### config.mk
export PLATFORM = ihp-sg13g2
export DESIGN_NAME = control_unit
export DESIGN_NICKNAME = d
export VERILOG_FILES = /design/src/rtl/cu_pkg.sv /design/src/rtl/cu_decode.sv /design/src/rtl/control_unit.sv
export SDC_FILE = /design/constraint.sdc
export NUM_CORES = 1
export LEC_CHECK = 0
export BUFFER_PORTS_ARGS = -buffer_cell sg13g2_buf_4
export CAP_MARGIN = 10
export CORE_AREA = 18 18 81 84
export CTS_CLUSTER_SIZE = 6
export DETAILED_ROUTE_END_ITERATION = 7
export DIE_AREA = 0 0 99 102
export PLACE_DENSITY = 0.73
export SLEW_MARGIN = 0
export SYNTH_ARGS = -nofsm -noshare
export SYNTH_HDL_FRONTEND = slang
export SYNTH_HIERARCHICAL = 1
export SYNTH_SLANG_ARGS = --single-unit
### constraint.sdc
create_clock -name clk -period 2 [get_ports clk]
set_input_delay 0.1 -clock clk [delete_from_list [all_inputs] [get_ports clk]]
set_output_delay 0.1 -clock clk [all_outputs]
set_load 0.02 [all_outputs]
### src/rtl/cu_pkg.sv
// Shared definitions for the control unit: opcode constants, the ALU add
// code used for address/immediate arithmetic, the sequencer state
// enumeration and the packed strobe vector handed from decode to the top.
package cu_pkg;

  localparam logic [4:0] OP_LD   = 5'b00000;
  localparam logic [4:0] OP_LDI  = 5'b00001;
  localparam logic [4:0] OP_ST   = 5'b00010;
  localparam logic [4:0] OP_ADD  = 5'b00011;
  localparam logic [4:0] OP_SUB  = 5'b00100;
  localparam logic [4:0] OP_AND  = 5'b00101;
  localparam logic [4:0] OP_OR   = 5'b00110;
  localparam logic [4:0] OP_ADDI = 5'b01100;
  localparam logic [4:0] OP_NOP  = 5'b11010;
  localparam logic [4:0] OP_HALT = 5'b11011;

  localparam logic [4:0] ALU_ADD = 5'b00011;

  typedef enum logic [3:0] {
    ST_RST, ST_T0, ST_T1, ST_T2, ST_T3, ST_T4, ST_T5, ST_T6, ST_T7, ST_HALT
  } state_t;

  typedef struct packed {
    logic pc_out;
    logic zlow_out;
    logic mdr_out;
    logic ba_out;
    logic c_out;
    logic mar_in;
    logic z_in;
    logic pc_in;
    logic mdr_in;
    logic ir_in;
    logic y_in;
    logic inc_pc;
    logic read;
    logic write;
    logic gra;
    logic grb;
    logic grc;
    logic r_in;
    logic r_out;
  } strobes_t;

  // Register-register ALU instructions that pass their opcode to the ALU.
  function automatic logic is_alu(input logic [4:0] opc);
    return (opc == OP_ADD) || (opc == OP_SUB) || (opc == OP_AND) || (opc == OP_OR);
  endfunction

  // Instructions that form base+displacement through BAout.
  function automatic logic is_mem_ref(input logic [4:0] opc);
    return (opc == OP_LD) || (opc == OP_LDI) || (opc == OP_ST);
  endfunction

  // Anything that continues past T3 into the execute states.
  function automatic logic has_execute(input logic [4:0] opc);
    return is_mem_ref(opc) || is_alu(opc) || (opc == OP_ADDI);
  endfunction

endpackage

### src/rtl/cu_decode.sv
// Pure combinational decode of (present state, latched opcode) into the
// DataPath strobe vector, the ALU operator and the run flag.
module cu_decode
  import cu_pkg::*;
#(
  parameter int OPC_W = 5
) (
  input  state_t           state_i,
  input  logic [OPC_W-1:0] opc_i,
  output strobes_t         strobes_o,
  output logic [OPC_W-1:0] operator_o,
  output logic             run_o
);

  logic [4:0] opc;
  assign opc = 5'(opc_i);

  // Table of strobes per state; execute states branch on instruction class.
  always_comb begin
    strobes_o  = '0;
    operator_o = '0;
    run_o      = 1'b1;
    case (state_i)
      ST_T0: begin
        strobes_o.pc_out = 1'b1;
        strobes_o.mar_in = 1'b1;
        strobes_o.inc_pc = 1'b1;
        strobes_o.z_in   = 1'b1;
      end
      ST_T1: begin
        strobes_o.zlow_out = 1'b1;
        strobes_o.pc_in    = 1'b1;
        strobes_o.read     = 1'b1;
        strobes_o.mdr_in   = 1'b1;
      end
      ST_T2: begin
        strobes_o.mdr_out = 1'b1;
        strobes_o.ir_in   = 1'b1;
      end
      ST_T3: begin
        if (is_mem_ref(opc)) begin
          strobes_o.grb    = 1'b1;
          strobes_o.ba_out = 1'b1;
          strobes_o.y_in   = 1'b1;
        end else if (is_alu(opc) || (opc == OP_ADDI)) begin
          strobes_o.grb   = 1'b1;
          strobes_o.r_out = 1'b1;
          strobes_o.y_in  = 1'b1;
        end
      end
      ST_T4: begin
        if (is_alu(opc)) begin
          strobes_o.grc   = 1'b1;
          strobes_o.r_out = 1'b1;
          strobes_o.z_in  = 1'b1;
          operator_o      = opc_i;
        end else if (is_mem_ref(opc) || (opc == OP_ADDI)) begin
          strobes_o.c_out = 1'b1;
          strobes_o.z_in  = 1'b1;
          operator_o      = OPC_W'(ALU_ADD);
        end
      end
      ST_T5: begin
        strobes_o.zlow_out = 1'b1;
        if ((opc == OP_LD) || (opc == OP_ST)) begin
          strobes_o.mar_in = 1'b1;
        end else begin
          strobes_o.gra  = 1'b1;
          strobes_o.r_in = 1'b1;
        end
      end
      ST_T6: begin
        strobes_o.mdr_in = 1'b1;
        if (opc == OP_ST) begin
          strobes_o.gra   = 1'b1;
          strobes_o.r_out = 1'b1;
        end else begin
          strobes_o.read = 1'b1;
        end
      end
      ST_T7: begin
        if (opc == OP_ST) begin
          strobes_o.write = 1'b1;
        end else begin
          strobes_o.mdr_out = 1'b1;
          strobes_o.gra     = 1'b1;
          strobes_o.r_in    = 1'b1;
        end
      end
      default: begin
        run_o = 1'b0;
      end
    endcase
  end

endmodule

### src/rtl/control_unit.sv
// Hardwired control unit sequencer: owns the state register and the opcode
// latch, and feeds them to cu_decode for the strobes.
// Optional feature macro CU_MEM_WAIT_EN adds the mem_rdy input and stretches
// T1, ld T6 and st T7 until memory signals ready.
module control_unit
  import cu_pkg::*;
#(
  parameter int OPC_W = 5,
  parameter int IR_W  = 32
) (
  input  logic             clk,
  input  logic             clear,
  input  logic [IR_W-1:0]  ir,
`ifdef CU_MEM_WAIT_EN
  input  logic             mem_rdy,
`endif
  output logic             run,
  output logic             PCout,
  output logic             Zlowout,
  output logic             MDRout,
  output logic             BAout,
  output logic             Cout,
  output logic             MARin,
  output logic             Zin,
  output logic             PCin,
  output logic             MDRin,
  output logic             IRin,
  output logic             Yin,
  output logic             IncPC,
  output logic             Read,
  output logic             Write,
  output logic             Gra,
  output logic             Grb,
  output logic             Grc,
  output logic             Rin,
  output logic             Rout,
  output logic [OPC_W-1:0] Operator
);

  state_t           state_q, state_d;
  logic [OPC_W-1:0] opc_q, opc_d;
  logic [OPC_W-1:0] ir_opc;
  logic [4:0]       opc5;
  logic             mem_hold;
  strobes_t         strobes;
  logic             unused_ir_low;

  assign ir_opc        = ir[IR_W-1 -: OPC_W];
  assign unused_ir_low = ^ir[IR_W-OPC_W-1:0];
  assign opc5          = 5'(opc_q);

`ifdef CU_MEM_WAIT_EN
  assign mem_hold = !mem_rdy &&
                    ((state_q == ST_T1) ||
                     ((state_q == ST_T6) && (opc5 == OP_LD)) ||
                     ((state_q == ST_T7) && (opc5 == OP_ST)));
`else
  assign mem_hold = 1'b0;
`endif

  // Next-state and opcode-latch logic; the opcode is captured leaving T2.
  always_comb begin
    state_d = state_q;
    opc_d   = opc_q;
    case (state_q)
      ST_RST:  state_d = ST_T0;
      ST_T0:   state_d = ST_T1;
      ST_T1:   if (!mem_hold) state_d = ST_T2;
      ST_T2: begin
        state_d = ST_T3;
        opc_d   = ir_opc;
      end
      ST_T3: begin
        if (opc5 == OP_HALT)        state_d = ST_HALT;
        else if (has_execute(opc5)) state_d = ST_T4;
        else                        state_d = ST_T0;
      end
      ST_T4:   state_d = ST_T5;
      ST_T5:   state_d = ((opc5 == OP_LD) || (opc5 == OP_ST)) ? ST_T6 : ST_T0;
      ST_T6:   if (!mem_hold) state_d = ST_T7;
      ST_T7:   if (!mem_hold) state_d = ST_T0;
      ST_HALT: state_d = ST_HALT;
      default: state_d = ST_RST;
    endcase
  end

  // State register and opcode latch with synchronous clear.
  always_ff @(posedge clk) begin
    if (clear) begin
      state_q <= ST_RST;
      opc_q   <= '0;
    end else begin
      state_q <= state_d;
      opc_q   <= opc_d;
    end
  end

  cu_decode #(
    .OPC_W (OPC_W)
  ) u_decode (
    .state_i    (state_q),
    .opc_i      (opc_q),
    .strobes_o  (strobes),
    .operator_o (Operator),
    .run_o      (run)
  );

  assign PCout   = strobes.pc_out;
  assign Zlowout = strobes.zlow_out;
  assign MDRout  = strobes.mdr_out;
  assign BAout   = strobes.ba_out;
  assign Cout    = strobes.c_out;
  assign MARin   = strobes.mar_in;
  assign Zin     = strobes.z_in;
  assign PCin    = strobes.pc_in;
  assign MDRin   = strobes.mdr_in;
  assign IRin    = strobes.ir_in;
  assign Yin     = strobes.y_in;
  assign IncPC   = strobes.inc_pc;
  assign Read    = strobes.read;
  assign Write   = strobes.write;
  assign Gra     = strobes.gra;
  assign Grb     = strobes.grb;
  assign Grc     = strobes.grc;
  assign Rin     = strobes.r_in;
  assign Rout    = strobes.r_out;

endmodule

* Word-level counts from Yosys, hierarchy flattened
Cells that the tools add are included.
Operators by class: muxes and demuxes 37, equality and inequality tests 17, reduce and logical (&&, ||, !) cells 16
Operators by type and width (count):
- $pmux 4 s9 | 1
- $mux 1 | 23
- $eq 4x3->1 const B | 4
- $eq 5x3->1 const B | 3
- $eq 5x2->1 const B | 2
- $logic_or 1x1->1 | 10
- $mux 5 | 2
- $pmux 1 s2 | 5
- $eq 4x2->1 const B | 2
- $eq 4x4->1 const B | 2
- $reduce_or 8->1 | 1
- $mux 3 | 2
- $pmux 1 s3 | 2
- $reduce_or 2->1 | 3
- $eq 5x1->1 const B | 1
- $eq 5x4->1 const B | 1
- $eq 5x5->1 const B | 1
- $logic_not 5->1 | 1
- $eq 4x1->1 const B | 1
- $logic_not 4->1 | 1
- $mux 4 | 1
- $mux 2 | 1
Storage, ports and cells: output and inout port bits 25, bits of input ports 34, logic and storage cells 72, register bits 9

* Longest topological paths before layout
Gate-level depths: netlist of the first run.
depth after elaboration 9, gate-level depth with buffers 5, gate-level depth less buffers 4

* Cells and area by module
Netlist of the first run, hierarchy kept.
By module, submodules not included:
- control_unit | cells each 60, area each 929.0 µm², times used 1, seq. area each 440.9 µm²
- cu_decode | cells each 81, area each 798.3 µm², times used 1, seq. area each 0.0 µm²

* Worst setup path after synthesis of the first run
OpenSTA, ideal clock, no wires.
kind register to output, start reg opc_q[3], in the netlist opc5[3], end out Yin, arrival 0.969 ns, path buffers 2, data required time 1.900 ns, stages on the path, launching flop included 6, path slack 0.931 ns, path through dfrbpq_1 buf_1 a21o_1 a22oi_1 nor2b_1 buf_1
Between the ends: cells in the longest elaborated chain, start to end 8, elaborated cells on any way between the ends 17, classes of those cells eq/ne (7); mux (3); reduce/logical (7)
Ends and longest elaborated chain:
- start: declaration | RTL line control_unit.sv:41 | logic [OPC_W-1:0] opc_q, opc_d;
- start signal: assignment | RTL line control_unit.sv:94 | opc_q <= opc_d;
- $eq 5x2->1 or $eq 5x3->1 (tied branches) | RTL line cu_pkg.sv:47 | return (opc == OP_ADD) || (opc == OP_SUB) || (opc == OP_AND) || (opc == OP_OR);
- $logic_or 1x1->1 (3 in series) | RTL line cu_pkg.sv:47
- $logic_or 1x1->1 | RTL line cu_decode.sv:45 | end else if (is_alu(opc) || (opc == OP_ADDI)) begin
- $mux 1
- $mux 1 (*) (2 in series)
- end: declaration | RTL line control_unit.sv:28 | output logic Yin,
Mark *: on every way between the ends. The rest lies on a longest branch, timed or not.

* Worst setup path after layout of the first run
start reg state_q[0], end out Gra
Between the ends: cells in the longest elaborated chain, start to end 2, elaborated cells on any way between the ends 4, classes of those cells eq/ne (3); mux (1)
Ends and longest elaborated chain:
- start: declaration | RTL line control_unit.sv:40 | state_t state_q, state_d;
- start signal: assignment | RTL line control_unit.sv:93 | state_q <= state_d;
- $eq 4x4->1 or $eq 4x3->1 (tied branches) | RTL line cu_decode.sv:23 | case (state_i)
- $pmux 1 s3 (*) | RTL line cu_decode.sv:23
- end: declaration | RTL line control_unit.sv:32 | output logic Gra,
Marks and branches as above.

==> results of run 1 <==
[flip-flops by register name (all words and copies together) (netlist names)]
signal   cells
opc5         5
state_q      4
[tightest hold or removal path, cell delays in order]
cell and delay (ns):
buf_4 0.06, nand2_1 0.03, a21oi_1 0.05
[metrics by stage]
step	hold WS, ns	total power [mW]	util [%]
after floorplan	0.153	0.350	-
after global placement	0.273	0.392	54.0
after detailed placement	0.279	0.396	54.0
after CTS	0.0976	0.467	54.8
after global routing	0.0960	0.490	54.8
final	0.102	0.463	54.8
[synth_stat cells, types with 2 or more instances]
master and instances:
or3_1 2, nand2b_1 13, buf_1 6, nor4_2 2
buf_4 2, or2_1 3, dfrbpq_1 9, a21oi_1 19
and3_1 2, a21o_1 4, nor2b_1 4, nor2_1 15
inv_1 3, nand2_1 14, o21ai_1 10, nand3_1 5
nand4_1 2, nand3b_1 6, nor3_1 7
[final cells by class]
type	instances	area, sq um
inverter	3	16.3
fill	245	1810
tie	11	79.8
timing repair buffer	43	523
sequential	9	441
clock inverter	1	5.44
multi-input combinational	116	1100
clock buffer	3	27.2
[power groups by stage]
stage,Sequential (mW),Clock [mW],Combinational (mW)
floorplan,0.265,0,0.0848
finish,0.260,0.0704,0.132
global route,0.260,0.0843,0.145
global placement,0.264,0,0.129
CTS,0.260,0.0744,0.133
detailed placement,0.264,0,0.132
[kinds of logic (layout without fill, tap and decap cells)]
logic type	count (synthesis)	count (layout)	synth area share (%)
AO/OA/AOI/OAI	35	35	19.6
XOR/XNOR	1	1	0.840
buffers and inverters	14	50	9.66
flip-flops	9	9	25.5
other	2	11	0.840
AND/OR/NAND/NOR	80	80	43.5
[worst paths after layout]
check                           cells after the start                  start              endpoint
worst max register to register                      5  state_q[1]$_SDFF_PP0_  opc5[1]$_SDFFE_PP0P_
worst min-delay path                                3                 ir[31]  opc5[4]$_SDFFE_PP0P_
worst min register to register                      2   opc5[1]$_SDFFE_PP0P_  opc5[1]$_SDFFE_PP0P_
worst max-delay path                                7  state_q[0]$_SDFF_PP0_                   Gra
[routing by layer]
| metal | vias to the layer above | GRT usage [%] | routed length [um] |
|---|---|---|---|
| Metal5 | - | 0 | 0 |
| Metal4 | 0 | 0 | 127 |
| Metal3 | 29 | 8.03 | 1670 |
| Metal2 | 486 | 13.9 | 1910 |
| Metal1 | 564 | - | - |
==> results by group, run 1 <==
Outcome
  • Outcome: completed

Power and ir drop
  • Register share of total power: a little under three fifths
  • Peak VDD IR: 0.00405 V
  • LEAKAGE: 123 nW
  • Clock power share: 15.2%
  • Combinational share of power: 28.5%
  • Switching power: 0.120 mW
  • Pwr per Cell Area: around 210 nW/um^2
  • Int Power: ~0.34 mW
  • Sw frac: 25.9%

Worst setup path
  • Crit-path max FO: 7
  • CP required: 1.90 ns
  • Setup crit start kind: register
  • Slowest cell on crit path: dfrbpq_1
  • Critical path's top delay family: buffers and inverters
  • Delay of the slowest critical-path stage: 0.19 ns
  • Buf/Inv on CP: 4
  • CP arrival: 1.30 ns
  • Worst setup EP type: primary output
  • Worst R2R Setup Slack: 0.81 ns
  • Cell repeated most along the worst path: buf_1
  • Critical path type: register to primary output
  • Critical Path, Cell by Cell: buf_1, buf_1, buf_1, nor3_1, and3_1, or3_1, buf_4

Route
  • Iteration-0 DRC Markers: 43
  • ANT nets after route: 0
  • # DRC: 0
  • Routed vias/inst: 5.80
  • Routed len/inst: 19.9 um
  • Vias: 1079
  • Router iterations before antenna repair: 4
  • Total Wirelength: 3.70 mm

Cells and area
  • Layout cell share with drive strength beyond 1: 20.4%
  • Non-filler cells, final: 186
  • Design area: approximately 2200 sq um
  • Ant diodes: 0
  • P&R area growth vs syn: 27.2%
  • Nets: 221
  • Most common cell after layout, fill and taps aside: buf_4
  • Commonest non-fill, non-tap cells in the layout: buf_4, a21oi_1, nor2_1, nand2_1, buf_1

STA
  • Final Max Tran Viols: 0
  • Fin Setup TNS: 0 ns
  • Fin crit share: 69.8%
  • Worst Tran Pin Value: 0.288 ns
  • Hold Violations, Final: 0
  • Rel. slew slack: between 80% and 90%
  • Setup Skew: 0.00632 ns
  • Max-fanout violation count: 0
  • Final worst setup slack: 0.605 ns
  • RSZ-0062 raised after global routing: no
  • Minimum clock period: between 1 and 1.5 ns
  • Finish-stage setup viols: 0
  • Fmax: between 0.7 and 0.8 GHz

Global route
  • Total GRT Usage: between 5 and 6%
  • Grt ovf: 0
  • Pin count of the biggest net entering global routing: 9
  • First-pass GRT wire length: 6.18 mm
  • Initial antenna violation count: 0
  • Vias in the first global route: 1083

Floorplan
  • Die area: 10100 sq um
  • Tap Count: 0
  • Site row count: 17
  • Core box area: between 4000 and 5000 sq um
  • Initial core utilization: between 40% and 50%
  • Die H: 102 um
  • Die width: ~100 um
  • Top-level I/O count: 59

Clocking
  • CTS tree: done
  • Clk pin slew, worst setup/hold paths: approximately 0.06 ns
  • Cts bufs inserted: 3
  • Hold-fix buffers, CTS: 0
  • Sink Count: 9
  • # resized after CTS: 0
  • H-tree levels: 1
  • Root buf cell: buf_2
  • Clock Path Buffers: 2
  • Post-CTS setup buffers: 0
  • Worst skew pair latency: 0.16 ns

Placement
  • Post-Place Worst Slack: 0.809 ns
  • Placed wire-length estimate: 2.98 mm
  • Placed cell areas: around 2200 sq um
  • Post-Place Cells: 182
  • GPL Wtd Cong: 0.481
  • IO Port Bufs: 29

Synthesis
  • Synthesized area: 1730 sq um
  • Post-Synthesis Cells: 141
  • Seq/Total Area, Yosys: 25.5%
  • Yosys reg bits: 9
  • Ranking of synthesized cells by area: dfrbpq_1, a21oi_1, nand2b_1
  • Distinct cells, synth: 32
  • Post-synth top area share: 25.5%
  • Dominant synthesized flop cell: dfrbpq_1
  • Syn. warnings: 4
  • Area leader, netlist: dfrbpq_1
  • Syn avg cell area: 12.3 sq um

Run
  • Max cap viols: 0

Min path
  • Hold WC Path Type: primary input to register
Note: power is estimated with default switching activity, not from simulation.
==> run 2, diff against run 1 <==
Clock period 2 ns to 1.4 ns, I/O delays scaled along.
==> run 2 against run 1 <==
Combinational power up 42%. Clock skew down 0.0023 ns. Register-to-register slack worse by 0.52 ns. Die area unchanged. Wire length down 3.4%. Sequential power up 43%. First-iteration DRC count down 7.0%. Critical path type unchanged. Largest cell class unchanged.
==> results by group, run 2 (synthesis results as in run 1) <==
Outcome
  • Outcome: completed

Clocking
  • H-tree levels: 1 (unchanged)
  • Clk pin slew, worst setup/hold paths: 0.06 ns (about the same)
  • CTS tree: done
  • Clock Path Buffers: 2 (unchanged)
  • # resized after CTS: 0 (unchanged)
  • Sink Count: 9 (unchanged)
  • Worst skew pair latency: 0.16 ns (about the same)
  • Root buf cell: buf_2
  • Post-CTS setup buffers: 0 (unchanged)
  • Hold-fix buffers, CTS: 0 (unchanged)
  • Cts bufs inserted: 3 (unchanged)

STA
  • Setup Skew: 0.00399 ns (-0.00233 ns)
  • Hold Violations, Final: 0 (unchanged)
  • Rel. slew slack: 88.3% (-0.25 points)
  • Finish-stage setup viols: 0 (unchanged)
  • Final Max Tran Viols: 0 (unchanged)
  • Fmax: between 0.8 and 0.9 GHz
  • Final worst setup slack: 0.162 ns (-0.442 ns)
  • Max-fanout violation count: 0 (unchanged)
  • Minimum clock period: between 1 and 1.5 ns
  • RSZ-0062 raised after global routing: no
  • Hold Worst Slack: 0.0754 ns (-0.0264 ns)
  • Fin crit share: 88.4%
  • Worst Tran Pin Value: 0.294 ns (+0.00615 ns)
  • Fin Setup TNS: 0 ns (unchanged)

Global route
  • Grt ovf: 0 (unchanged)
  • First-pass GRT wire length: 5.97 mm (-3.4%)
  • Pin count of the biggest net entering global routing: 9 (unchanged)
  • Total GRT Usage: 5.09% (-0.24 points)
  • Initial antenna violation count: 0 (unchanged)
  • Vias in the first global route: 1064 (-1.8%)

Cells and area
  • Most common cell after layout, fill and taps aside: buf_4
  • Design area: 2210 sq um (+0.74%)
  • Ant diodes: 0 (unchanged)
  • Number of flip-flops in the largest register: 5 (unchanged)
  • Commonest non-fill, non-tap cells in the layout: buf_4, a21oi_1, nor2_1, buf_1, nand2_1
  • Core Util, Final: 55.2% (+0.41 points)
  • FILL cells: 241 (-1.6%)
  • Non-filler cells, final: 188 (+1.1%)
  • Layout cell share with drive strength beyond 1: 20.7% (+0.31 points)
  • Area of the multi-input gates: 1100 sq um (unchanged)
  • P&R area growth vs syn: 28.2%
  • Register Area: 441 sq um (unchanged)
  • Nets: 223 (+0.90%)

Worst setup path
  • Crit-path max FO: 7 (unchanged)
  • Worst R2R Setup Slack: 0.29 ns (-0.52 ns)
  • Critical Path, Cell by Cell: buf_1, nand2_1, nand2b_1, a21oi_2, or3_1, buf_4
  • CP required: 1.33 ns (-0.57 ns)
  • Slowest cell on crit path: dfrbpq_1
  • Critical path type: register to primary output
  • Delay of the slowest critical-path stage: 0.27 ns (+0.08 ns)
  • Setup crit start kind: register
  • Crit path from: opc5[0]$_SDFFE_PP0P_
  • Buf/Inv on CP: 2 (-2)
  • R2R Path End: opc5[2]$_SDFFE_PP0P_
  • Critical path's top delay family: simple AND/OR/NAND/NOR gates
  • Worst setup EP type: primary output
  • WP depth: 6 (-1)
  • Reg2reg start: state_q[1]$_SDFF_PP0_
  • CP arrival: 1.17 ns (-0.13 ns)
  • Reg2Reg Depth: 5 (unchanged)
  • Worst setup path endpoint: Rout

Power and ir drop
  • Overall Power: 0.661 mW (+43%)
  • Pwr per Cell Area: 298 nW/um^2 (+42%)
  • Peak VDD IR: 0.00605 V (+49%)
  • LEAKAGE: 124 nW (+0.25%)

Route
  • Iteration-0 DRC Markers: 40 (-7.0%)
  • Routed len/inst: 19.0 um (-4.5%)
  • Routed vias/inst: 5.62 (-3.2%)
  • Total Wirelength: 3.57 mm (-3.4%)
  • Router iterations before antenna repair: 4 (unchanged)
  • # DRC: 0 (unchanged)
  • Vias: 1056 (-2.1%)
  • ANT nets after route: 0 (unchanged)

Placement
  • GPL Wtd Cong: 0.481 (about the same)
  • IO Port Bufs: 29 (unchanged)
  • Post-Place Worst Slack: 0.305 ns (-0.504 ns)
  • Placed wire-length estimate: 2.96 mm (-0.65%)
  • Post-Place Cells: 184 (+1.1%)
  • Placed cell areas: 2180 sq um (+0.75%)

Floorplan
  • Die H: 102 um (unchanged)
  • Top-level I/O count: 59 (unchanged)
  • Tap Count: 0 (unchanged)
  • Initial core utilization: 43.1% (unchanged)
  • Die width: 99 um (unchanged)
  • Core box area: 4010 sq um (unchanged)
  • Site row count: 17 (unchanged)
  • Die area: 10100 sq um (unchanged)

Min path
  • Hold WC Path Type: primary input to register

Run
  • Max cap viols: 0 (unchanged)
[run 2: cell count changes in the layout (fill, tap and decap cells not counted), sizes merged]
cell / before / now
buf: 46 / 48
[run 2: worst min-delay path by stage]
stage / startpoint / to / cells past startpoint
after global routing: ir[28] / opc5[1]$_SDFFE_PP0P_ / 3
after global placement: ir[28] / opc5[1]$_SDFFE_PP0P_ / 3
after floorplan: clear / opc5[0]$_SDFFE_PP0P_ / 1
after CTS: ir[28] / opc5[1]$_SDFFE_PP0P_ / 3
after detailed placement: ir[28] / opc5[1]$_SDFFE_PP0P_ / 3
final: ir[28] / opc5[1]$_SDFFE_PP0P_ / 3
[run 2: layout make-up]
type                       instances  area share, %
clock buffer                       3           1.23
tie                               11           3.61
multi-input combinational        116           49.9
clock inverter                     1          0.246
inverter                           3          0.738
sequential                         9           19.9
timing repair buffer              45           24.3
[run 2: where the power goes]
| group | total [mW] | internal (mW) | switching [mW] |
|---|---|---|---|
| sequential | 0.372 | 0.360 | 0.0116 |
| combinational | 0.188 | 0.0858 | 0.102 |
| clock | 0.100 | 0.0447 | 0.0556 |
[run 2: worst register-to-register path: cells and delay by family (launching register included)]
kind | cells | stage delay (ns)
buffers and inverters | 1 | 0.13
AOI/OAI and AO/OA | 1 | 0.07
DFF | 1 | 0.25
and+or+nand+nor | 3 | 0.55
[run 2: metal layers]
| layer | global-route usage, % | routed length (um) | vias up | part of all wire (%) |
|---|---|---|---|---|
| Metal1 | - | - | 573 | - |
| Metal2 | 13.4 | 1860 | 466 | 52 |
| Metal3 | 7.58 | 1620 | 17 | 45 |
| Metal4 | 0 | 94 | 0 | 2.6 |
| Metal5 | 0 | 0 | - | 0 |
==> run 3, diff against run 2 <==
Settings changed: PLACE_DENSITY 0.73 to 0.77.
==> run 3 against run 2 <==
Power increased by 0.27%. Die area unchanged. Clock skew increased by 0.00081 ns. Critical endpoint unchanged. Largest cell class unchanged.
==> results by group, run 3 (synthesis results as in run 1) <==
STA
  • Fin Setup TNS: 0 ns (unchanged)
  • Fmax: 0.779 GHz (-3.5%)
  • Fin crit share: 91.6% (+3.2 points)
  • RSZ-0062 raised after global routing: no
  • Setup Skew: 0.00480 ns (+0.000813 ns)
  • Hold Worst Slack: 0.0750 ns (-0.000420 ns)
  • Rel. slew slack: 91.4% (+3.1 points)
  • Minimum clock period: 1.28 ns (+0.0453 ns)
  • Max-fanout violation count: 0 (unchanged)
  • Hold Violations, Final: 0 (unchanged)
  • Final Max Tran Viols: 0 (unchanged)
  • Worst Tran Pin Value: 0.217 ns (-0.0778 ns)
  • Finish-stage setup viols: 0 (unchanged)

Power and ir drop
  • Int Power: 0.491 mW (about the same)
  • Combinational share of power: 28.6% (about the same)
  • Register share of total power: 56.1% (-0.2 points)
  • Clock power share: 15.3% (about the same)
  • Pwr per Cell Area: 300 nW/um^2 (+0.60%)
  • Switching power: 0.172 mW (+1.1%)
  • LEAKAGE: 122 nW (-1.4%)
  • Peak VDD IR: 0.00228 V (-62%)
  • Sw frac: 25.9% (+0.22 points)

Floorplan
  • Top-level I/O count: 59 (unchanged)
  • Die width: 99 um (unchanged)
  • Die area: 10100 sq um (unchanged)
  • Die H: 102 um (unchanged)
  • Core box area: 4010 sq um (unchanged)
  • Tap Count: 0 (unchanged)
  • Site row count: 17 (unchanged)
  • Initial core utilization: 43.1% (unchanged)

Worst setup path
  • Reg2Reg Depth: 5 (unchanged)
  • Crit path from: state_q[0]$_SDFF_PP0_
  • Delay of the slowest critical-path stage: 0.28 ns (about the same)
  • Worst setup EP type: primary output
  • Cell repeated most along the worst path: buf_1
  • Reg2reg start: opc5[3]$_SDFFE_PP0P_
  • Worst R2R Setup Slack: 0.43 ns (+0.14 ns)
  • Critical Path, Cell by Cell: buf_1, buf_1, inv_1, nor3_2, or3_1, buf_4
  • Slowest cell on crit path: dfrbpq_1
  • Setup crit start kind: register
  • Critical path type: register to primary output
  • Worst setup path endpoint: Rout
  • R2R Path End: state_q[1]$_SDFF_PP0_
  • Crit-path max FO: 8 (+1)
  • CP required: 1.33 ns (about the same)
  • CP arrival: 1.21 ns (+0.04 ns)

Route
  • Vias: 1058 (+0.19%)
  • ANT nets after route: 0 (unchanged)
  • Routed vias/inst: 5.66 (+0.73%)
  • Router iterations before antenna repair: 4 (unchanged)
  • # DRC: 0 (unchanged)
  • Routed len/inst: 19.6 um (+3.1%)
  • Total Wirelength: 3.67 mm (+2.5%)
  • Iteration-0 DRC Markers: 117 (+190%)

Global route
  • Grt ovf: 0 (unchanged)
  • Total GRT Usage: 5.33% (+0.24 points)
  • First-pass GRT wire length: 6.16 mm (+3.2%)
  • Initial antenna violation count: 0 (unchanged)
  • Pin count of the biggest net entering global routing: 9 (unchanged)
  • Vias in the first global route: 1067 (+0.28%)

Clocking
  • CTS tree: done
  • Worst skew pair latency: 0.16 ns (about the same)
  • Sink Count: 9 (unchanged)
  • Root buf cell: buf_2
  • Post-CTS setup buffers: 0 (unchanged)
  • Hold-fix buffers, CTS: 0 (unchanged)
  • # resized after CTS: 0 (unchanged)
  • Clock Path Buffers: 2 (unchanged)
  • Clk pin slew, worst setup/hold paths: 0.06 ns (about the same)
  • Cts bufs inserted: 3 (unchanged)
  • H-tree levels: 1 (unchanged)

Cells and area
  • Most common cell after layout, fill and taps aside: buf_4
  • P&R area growth vs syn: 27.7%
  • Commonest non-fill, non-tap cells in the layout: buf_4, a21oi_1, nor2_1, nand2_1, buf_1
  • Ant diodes: 0 (unchanged)
  • Number of flip-flops in the largest register: 5 (unchanged)
  • Layout cell share with drive strength beyond 1: 20.9% (+0.11 points)
  • Nets: 222 (-0.45%)
  • FILL cells: 248 (+2.9%)

Min path
  • Hold WC Path Type: primary input to register

Placement
  • GPL Wtd Cong: 0.492 (+2.3%)
  • IO Port Bufs: 29 (unchanged)
  • Placed wire-length estimate: 3.03 mm (+2.5%)

Run
  • Max cap viols: 0 (unchanged)

Outcome
  • Outcome: completed
-- run 3: cell types whose count changed in the layout (fill, tap and decap cells not counted), sizes merged --
cell / delta
buf: -1
-- run 3: metal layers --
metal,global-route usage (%),wire (um),share of wire [%]
Metal2,13.4,1860,51
Metal3,8.36,1740,47
Metal4,0,73,2.0
Metal5,0,0,0
-- run 3: cell type report --
| cell class | instances | area [sq um] | area share [%] |
|---|---|---|---|
| tie | 11 | 79.8 | 3.62 |
| clock buffer | 3 | 27.2 | 1.23 |
| clock inverter | 1 | 5.44 | 0.247 |
| sequential | 9 | 441 | 20.0 |
| inverter | 3 | 16.3 | 0.740 |
| timing repair buffer | 44 | 532 | 24.1 |
| multi-input combinational | 116 | 1100 | 50.1 |
-- run 3: through the flow --
step	total power, mW	setup WS, ns	util (%)	cell area [sq um]	cells
5_1_grt	0.699	0.00563	55.0	2210	187
2_1_floorplan	0.500	0.361	-	1790	150
6_report	0.662	0.117	55.0	2210	187
3_3_place_gp	0.562	0.350	54.2	2170	183
3_5_place_dp	0.567	0.313	54.2	2170	183
4_1_cts	0.668	0.124	55.0	2210	187
-- run 3: worst min path at each step --
stage,to,slack [ns],start,depth (start not counted)
global route,opc5[3]$_SDFFE_PP0P_,0.06,ir[30],3
finish,opc5[1]$_SDFFE_PP0P_,0.08,ir[28],3
CTS,opc5[1]$_SDFFE_PP0P_,0.07,ir[28],3
detailed placement,opc5[1]$_SDFFE_PP0P_,0.25,ir[28],3
floorplan,opc5[0]$_SDFFE_PP0P_,0.12,clear,1
global placement,opc5[1]$_SDFFE_PP0P_,0.24,ir[28],3
-- run 3: power by group through the flow --
stage,combinational (mW),clock (mW),sequential [mW]
6_report,0.190,0.101,0.372
5_1_grt,0.209,0.117,0.372
4_1_cts,0.190,0.106,0.372
3_5_place_dp,0.189,0,0.378
3_3_place_gp,0.186,0,0.377
2_1_floorplan,0.121,0,0.379
-- run 3: worst max-delay path, delay by kind of cell (launching register included) --
| kind | cells | cell delay (ns) |
|---|---|---|
| flip-flops | 1 | 0.28 |
| buffers and inverters | 4 | 0.54 |
| AND/OR/NAND/NOR | 2 | 0.24 |
